--- src/rtl/edge_counter.sv ---
`default_nettype none
// ============================================================================
// Module   : edge_counter
// Brief    : NBITS-wide load/up/down counter with wrap, saturate and one-shot
//            modes. It updates on a compile-time selected clock edge.
// Revision : 1.0 - initial release
// ============================================================================
module edge_counter #(
    parameter int               NBITS       = 8,
    parameter bit               NEGEDGE     = 1'b1,
    parameter logic [NBITS-1:0] RESET_VALUE = '0
) (
    input  logic             CLK,
    input  logic             RESET_N,
    input  logic             EN,
    input  logic             LOAD,
    input  logic [NBITS-1:0] LOAD_VALUE,
    input  logic             DIR,
    input  logic [1:0]       MODE,
    input  logic [NBITS-1:0] LIMIT,
    output logic [NBITS-1:0] XOUT,
    output logic             TC,
    output logic             DONE
);

    localparam logic [1:0] C_MODE_WRAP    = 2'd0;
    localparam logic [1:0] C_MODE_SAT     = 2'd1;
    localparam logic [1:0] C_MODE_ONESHOT = 2'd2;
    localparam logic [1:0] C_MODE_HOLD    = 2'd3;

    logic [NBITS-1:0] r_count;
    logic             r_tc;
    logic             r_done;

    logic [NBITS-1:0] w_count_nxt;
    logic [NBITS-1:0] w_term;
    logic [NBITS-1:0] w_step;
    logic             w_at_term;
    logic             w_tc_nxt;
    logic             w_done_nxt;

    always_comb begin
        w_term      = DIR ? '0 : LIMIT;
        w_at_term   = DIR ? (r_count == '0) : (r_count >= LIMIT);
        w_step      = DIR ? (r_count - NBITS'(1)) : (r_count + NBITS'(1));
        w_count_nxt = r_count;
        w_done_nxt  = r_done;
        w_tc_nxt    = 1'b0;

        if (LOAD) begin
            w_count_nxt = LOAD_VALUE;
            w_done_nxt  = 1'b0;
        end else if (EN) begin
            case (MODE)
                C_MODE_WRAP: begin
                    if (w_at_term) w_count_nxt = DIR ? LIMIT : '0;
                    else           w_count_nxt = w_step;
                end
                C_MODE_SAT: begin
                    // Up-count clamps to LIMIT even if the count overshot it
                    if (w_at_term) w_count_nxt = DIR ? '0 : LIMIT;
                    else           w_count_nxt = w_step;
                end
                C_MODE_ONESHOT: begin
                    if (!r_done) begin
                        if (w_at_term) begin
                            w_done_nxt = 1'b1;
                        end else begin
                            w_count_nxt = w_step;
                            if (w_step == w_term) w_done_nxt = 1'b1;
                        end
                    end
                end
                default: w_count_nxt = r_count;
            endcase
            // A step that does not move the count never raises TC
            w_tc_nxt = (MODE != C_MODE_HOLD) && (w_count_nxt == w_term)
                       && (w_count_nxt != r_count);
        end
    end

    if (NEGEDGE) begin : g_negedge
        always_ff @(negedge CLK or negedge RESET_N) begin
            if (!RESET_N) begin
                r_count <= RESET_VALUE;
                r_tc    <= 1'b0;
                r_done  <= 1'b0;
            end else begin
                r_count <= w_count_nxt;
                r_tc    <= w_tc_nxt;
                r_done  <= w_done_nxt;
            end
        end
    end else begin : g_posedge
        always_ff @(posedge CLK or negedge RESET_N) begin
            if (!RESET_N) begin
                r_count <= RESET_VALUE;
                r_tc    <= 1'b0;
                r_done  <= 1'b0;
            end else begin
                r_count <= w_count_nxt;
                r_tc    <= w_tc_nxt;
                r_done  <= w_done_nxt;
            end
        end
    end

    assign XOUT = r_count;
    assign TC   = r_tc;
    assign DONE = r_done;

endmodule
`default_nettype wire

--- config.mk ---
export PLATFORM = ihp-sg13g2
export DESIGN_NAME = edge_counter
export DESIGN_NICKNAME = d
export VERILOG_FILES = /design/src/rtl/edge_counter.sv
export SDC_FILE = /design/constraint.sdc
export NUM_CORES = 1
export LEC_CHECK = 0
export BUFFER_PORTS_ARGS = -buffer_cell sg13g2_buf_1
export CAP_MARGIN = 20
export CORE_AREA = 35 35 117 120
export CTS_CLUSTER_DIAMETER = 80
export DETAILED_ROUTE_END_ITERATION = 10
export DIE_AREA = 0 0 152 155
export GPL_ROUTABILITY_DRIVEN = 0
export PLACE_DENSITY_LB_ADDON = 0.15
export SLEW_MARGIN = 20
export SYNTH_ARGS = -nofsm -noshare
export SYNTH_HDL_FRONTEND = slang
export SYNTH_SLANG_ARGS = --single-unit
--- constraint.sdc ---
create_clock -name CLK -period 1.88 [get_ports CLK]
set_clock_uncertainty 0.15 [all_clocks]
set_input_delay 0.282 -clock CLK [delete_from_list [all_inputs] [get_ports CLK]]
set_output_delay 0.282 -clock CLK [all_outputs]
set_load 0.03 [all_outputs]
=== After elaboration in Yosys (flattened, before gate mapping) ===
Cells that the tools add are included.

* Bits in registers: 10
* Input port bits: 23
* Output and inout port bits: 10
* Logic and storage cells: 40

* $add $sub $neg: 2
* Order comparisons: 1
* Equal/unequal tests: 6
* Muxes and demuxes: 21
* Reduce and logical (&&, ||, !) cells: 7

{| class="wikitable"
|+ Operators with widths
! cell !! number
|-
| $mux 8 || 11
|-
| $pmux 8 s3 || 1
|-
| $eq 8x8->1 || 2
|-
| $mux 1 || 9
|-
| $add 8x1->8 const B || 1
|-
| $ge 8x8->1 || 1
|-
| $logic_not 8->1 || 1
|-
| $ne 8x8->1 || 1
|-
| $sub 8x1->8 const B || 1
|-
| $reduce_bool 2->1 || 2
|-
| $eq 2x1->1 const B || 1
|-
| $eq 2x2->1 const B || 1
|-
| $logic_and 1x1->1 || 2
|-
| $logic_not 2->1 || 1
|-
| $ne 2x2->1 const B || 1
|-
| $reduce_and 2->1 || 1
|}

=== Logic depth before layout (Yosys ltp) ===
Gate-level depths: netlist (run 1).

* Word-level depth: 12
* Mapped depth: 13
* Depth with buffers taken out: 10

==> metrics.cfg, run 1 <==
[clock_tree]
cts_sinks = 10
clk_latency_ns = 0.20
clockBufferDepth = 2
cts_tree = built
path_clk_slew_ns = 0.04
cts.htree.levels = 1
postCtsHoldBufs = 0
cts_root_buf = buf_4
cts_buffers = 3

[die]
dieHeight_um = 155
nWellTaps = 0
core-area_um2 = 6480
io_pins = 33
start_util = 0.546
rows = 21
die_w_um = 152
die_area_um2 = 23600

[route]
drc = 0
viasPerCell = 6.85
drt-wirelength-per-cell_um = 28.9
first_pass_iters = 5
routed_wl_um = 14700
drt-initial-drc-count = 423
ant_nets = 0
vias = 3478

[timing]
grt_setup_unrepaired = yes
setup_viol = 18
whs_ns = 0.217
slew_violations = 0
finalWorstSetupSlack_ns = -1.13
final-hold-violation-count = 0
final.setup.tns_ns = -10.18
drv_fanout = 0
tightestPinTransition_ns = 0.242
slew-limit-headroom = 0.904

[grt]
antenna_found_initial = 0
grt_util_all_layers = 0.0671
grt_overflow = 0
grt_pass1_vias = 2864
grt_max_degree = 9
grt_first_pass_wirelength_um = 18500

[critical_path]
worstSetupPathType = primary input to register
critPathCaptureType = register
crit_fanout = 4
cp.required_ns = 0.86
start_kind = primary input
arrival_ns = 1.99

[power_and_ir_drop]
p_leak_nw = 112
p_per_area_nw_per_um2 = 237
vdd_ir_drop_max_uv = 2440

[place]
port_buffers = 32
dpl.hpwl_um = 9260
placed_area_um2 = 4600

[synth]
synth_area_um2 = 3540
synthCells = 298
synth-main-ff-cell = dfrbpq_1
ys_seq_area_frac = 0.138
syn_nets = 321
ys_warn_count = 1
syn_area_per_cell_um2 = 11.9
yosysUniqueCellTypes = 40
synth-seq-cells = 10

[outcome]
violations = setup timing
status = finished with violations

[run]
cap_viol_max_count = 0

[final_layout]
multiInputGateArea_um2 = 2690
antenna_cells = 0
fillerInstances = 231
seqCellArea_um2 = 506
postLayoutCellArea_um2 = 5630
synthToLayoutAreaGrowth_pct = 59.1
drive_gt1_frac = 0.195
fin_nets = 533

[worst_hold_path]
hp-class = register to register

-- worst paths after layout --
kind	start	endpoint	cells past startpoint	slack (ns)
max in group asynchronous	RESET_N	XOUT[3]$_DFFE_NN0P_	2	0.34
worst max-delay path	LIMIT[0]	TC$_DFF_NN0_	13	-1.13
worst max register to register	XOUT[1]$_DFFE_NN0P_	DONE$_DFFE_NN0P_	12	-0.34
worst min-delay path	DONE$_DFFE_NN0P_	DONE$_DFFE_NN0P_	2	0.22
min in group asynchronous	RESET_N	XOUT[7]$_DFFE_NN0P_	1	1.12
worst min register to register	DONE$_DFFE_NN0P_	DONE$_DFFE_NN0P_	2	0.22
-- metrics by stage --
stage | instances | power (mW) | utilization | setup WS, ns
floorplan | 298 | 0.751 | - | -0.960
global placement | 458 | 0.946 | 0.710 | -1.20
detailed placement | 458 | 0.958 | 0.710 | -1.24
CTS | 485 | 1.21 | 0.813 | -0.986
global route | 508 | 1.39 | 0.869 | -1.17
finish | 508 | 1.34 | 0.869 | -1.13
-- synth_stat cells, drive strengths merged (5+ instances only) --
master	instances	area, um2
a21o	8	102
a21oi	18	174
a221oi	6	87.1
a22oi	10	108
and2	5	45.4
buf	20	337
dfrbpq	10	490
inv	17	107
mux2	10	183
nand2	31	229
nand2b	6	54.4
nand3	18	163
nand4	9	98.0
nor2	23	178
nor2b	10	94.3
nor3	13	125
nor4	6	98.0
o21ai	41	372
or3	7	88.9
xnor2	10	145
-- kinds of logic after synthesis --
kind of cell              share of synthesized area
AOI/OAI and AO/OA                             0.238
xor gates and xnor gates                     0.0574
buffers and inverters                         0.126
DFF                                           0.138
muxes                                        0.0518
and+or+nand+nor                               0.388
-- repair_timing --
item | in CTS | in global routing
setup buffers | 19 | 27
pin swaps | 27 | 30
setup endpoints to repair | 19 | 20
gates resized for setup | 73 | 28
cloned | 0 | 0
-- layout make-up --
| class | count | area share |
|---|---|---|
| multi-input cells | 251 | 0.478 |
| repair buffers | 218 | 0.396 |
| flip-flops and latches | 10 | 0.0899 |
| inverters | 16 | 0.0184 |
| clock inverters | 10 | 0.00967 |
| clock buffers | 3 | 0.00773 |
-- power by group --
part | switching [mW] | internal [mW]
combinational | 0.418 | 0.398
clock | 0.102 | 0.0758
sequential | 0.0259 | 0.318
-- cell usage in the layout (no fill, tap or decap), types with 11 or more instances in the layout --
cell type,n
buf_1,167
o21ai_1,41
nand2_1,28
buf_2,22
inv_1,21
buf_8,20
nand3_1,18
nor2_1,16
a21oi_1,11
-- flip-flops by register name (all words and copies together), names as in the netlist --
| register | count |
|---|---|
| DONE | 1 |
| TC | 1 |
| XOUT | 8 |
-- layer usage --
metal / global-route usage / wire, um
Metal2: 0.175 / 6520
Metal3: 0.0951 / 5360
Metal4: 0.00826 / 2780
Metal5: 0 / 25
-- critical path: stages --
cell	delay, ns
buf_16	0.05
nor2b_2	0.11
o21ai_1	0.08
a221oi_1	0.22
buf_2	0.16
or4_1	0.15
buf_8	0.11
a21oi_2	0.07
nor4_2	0.25
xnor2_1	0.14
a22oi_1	0.11
o21ai_1	0.12
and4_1	0.17
No activity file was read; power rests on OpenSTA's default activity.
==> run 2: changes to the inputs <==
--- a/config.mk
+++ b/config.mk
@@ -13,6 +13,7 @@
 export DIE_AREA = 0 0 152 155
 export GPL_ROUTABILITY_DRIVEN = 0
 export PLACE_DENSITY_LB_ADDON = 0.15
+export SKIP_LAST_GASP = 1
 export SLEW_MARGIN = 20
 export SYNTH_ARGS = -nofsm -noshare
 export SYNTH_HDL_FRONTEND = slang
==> metrics.cfg, run 2 (synthesized netlist as in run 1, its figures left out) <==
[clock_tree]
path_clk_slew_ns = 0.04
cts_buffers = 3
cts.htree.levels = 1
clockBufferDepth = 2
clk_latency_ns = 0.19
cts_root_buf = buf_4
cts_sinks = 10
cts_tree = built

[die]
nWellTaps = 0
start_util = 0.546
die_area_um2 = 23600
core-area_um2 = 6480
dieHeight_um = 155
io_pins = 33
die_w_um = 152
rows = 21

[route]
drt-initial-drc-count = 403
viasPerCell = 6.60
drt-wirelength-per-cell_um = 26.7
first_pass_iters = 5
vias = 3328
routed_wl_um = 13400
drc = 0
ant_nets = 0

[final_layout]
synthToLayoutAreaGrowth_pct = 56.2
drive_gt1_frac = 0.183
largest_reg_flops = 8
fin_cells = 504
fin_nets = 529
final_common_cell = buf_1
most-common-layout-cells = buf_1 (166), o21ai_1 (41), nand2_1 (28)
antenna_cells = 0

[timing]
slew-limit-headroom = 0.917
grt_setup_unrepaired = yes
tightestPinTransition_ns = 0.208
whs_ns = 0.224
slew_violations = 0
setup_viol = 19
finalWorstSetupSlack_ns = -1.03
final-hold-violation-count = 0
drv_fanout = 0

[place]
port_buffers = 32
dpl.cell_count = 458
dpl.hpwl_um = 9260

[critical_path]
worstSetupPathType = primary input to register
arrival_ns = 1.88
r2r-end = TC$_DFF_NN0_
regToRegSetupSlack_ns = -0.23
start_kind = primary input
rr_worst_depth = 12
startpoint = LIMIT[0]
endpoint = TC$_DFF_NN0_
reg2reg_from = XOUT[2]$_DFFE_NN0P_
crit_fanout = 4
critPathCaptureType = register
cp.required_ns = 0.86

[outcome]
violations = setup timing
status = finished with violations

[grt]
grt_util_all_layers = 0.0640
grt_overflow = 0
grt_max_degree = 9
antenna_found_initial = 0
grt_pass1_vias = 2756
grt_first_pass_wirelength_um = 17800

[power_and_ir_drop]
p_per_area_nw_per_um2 = 234
vdd_ir_drop_max_uv = 3300
p_leak_nw = 116

[run]
cap_viol_max_count = 0

[worst_hold_path]
hold_path_depth = 2
hp-class = register to register

[run 2: timing repair]
item                                    4_1_cts  5_1_grt
resized for setup                            66       29
gates cloned                                  0        0
setup buffers                                19       26
endpoints found under the setup margin       19       20
hold buffers                                  0        0
pin swaps                                    26       28
[run 2: how the worst min path moves through the flow]
stage / start / to / slack (ns)
after global routing: DONE$_DFFE_NN0P_ / DONE$_DFFE_NN0P_ / 0.24
after CTS: DONE$_DFFE_NN0P_ / DONE$_DFFE_NN0P_ / 0.20
final: DONE$_DFFE_NN0P_ / DONE$_DFFE_NN0P_ / 0.22
after global placement: DONE$_DFFE_NN0P_ / DONE$_DFFE_NN0P_ / 0.20
after floorplan: DONE$_DFFE_NN0P_ / DONE$_DFFE_NN0P_ / 0.25
after detailed placement: DONE$_DFFE_NN0P_ / DONE$_DFFE_NN0P_ / 0.21
[run 2: area by class of cell]
type / count / area (um2)
repair buffers: 214 / 2150
multi-input cells: 251 / 2670
clock inverters: 10 / 54.4
flip-flops and latches: 10 / 506
inverters: 16 / 103
fillers: 233 / 951
clock buffers: 3 / 43.5
[run 2: through the flow]
stage	setup TNS, ns	instance area (um2)	worst slack, ns	total power, mW	utilization
after floorplan	-7.03	3580	-0.960	0.751	-
after global placement	-10.56	4600	-1.20	0.946	0.710
after detailed placement	-10.89	4600	-1.24	0.958	0.710
after CTS	-8.60	5220	-0.986	1.20	0.806
after global routing	-9.99	5530	-1.09	1.36	0.853
final	-9.03	5530	-1.03	1.29	0.853
[run 2: where the power goes]
part / switching, mW / internal, mW
sequential: 0.0246 / 0.318
clock: 0.0923 / 0.0756
combinational: 0.392 / 0.388
[run 2: critical path, cell delays in order]
cell and delay [ns]:
buf_16 0.05, nor2b_2 0.10, o21ai_1 0.07, a221oi_1 0.19, buf_2 0.15, or2_2 0.12, a21oi_2 0.10, mux2_2 0.18
a221oi_1 0.18, nand4_1 0.16, a221oi_1 0.13, and4_1 0.17
[run 2: layer usage]
layer	global-route usage	wire length [um]
Metal5	0	142
Metal3	0.0924	4880
Metal4	0.000751	2430
Metal2	0.172	5990
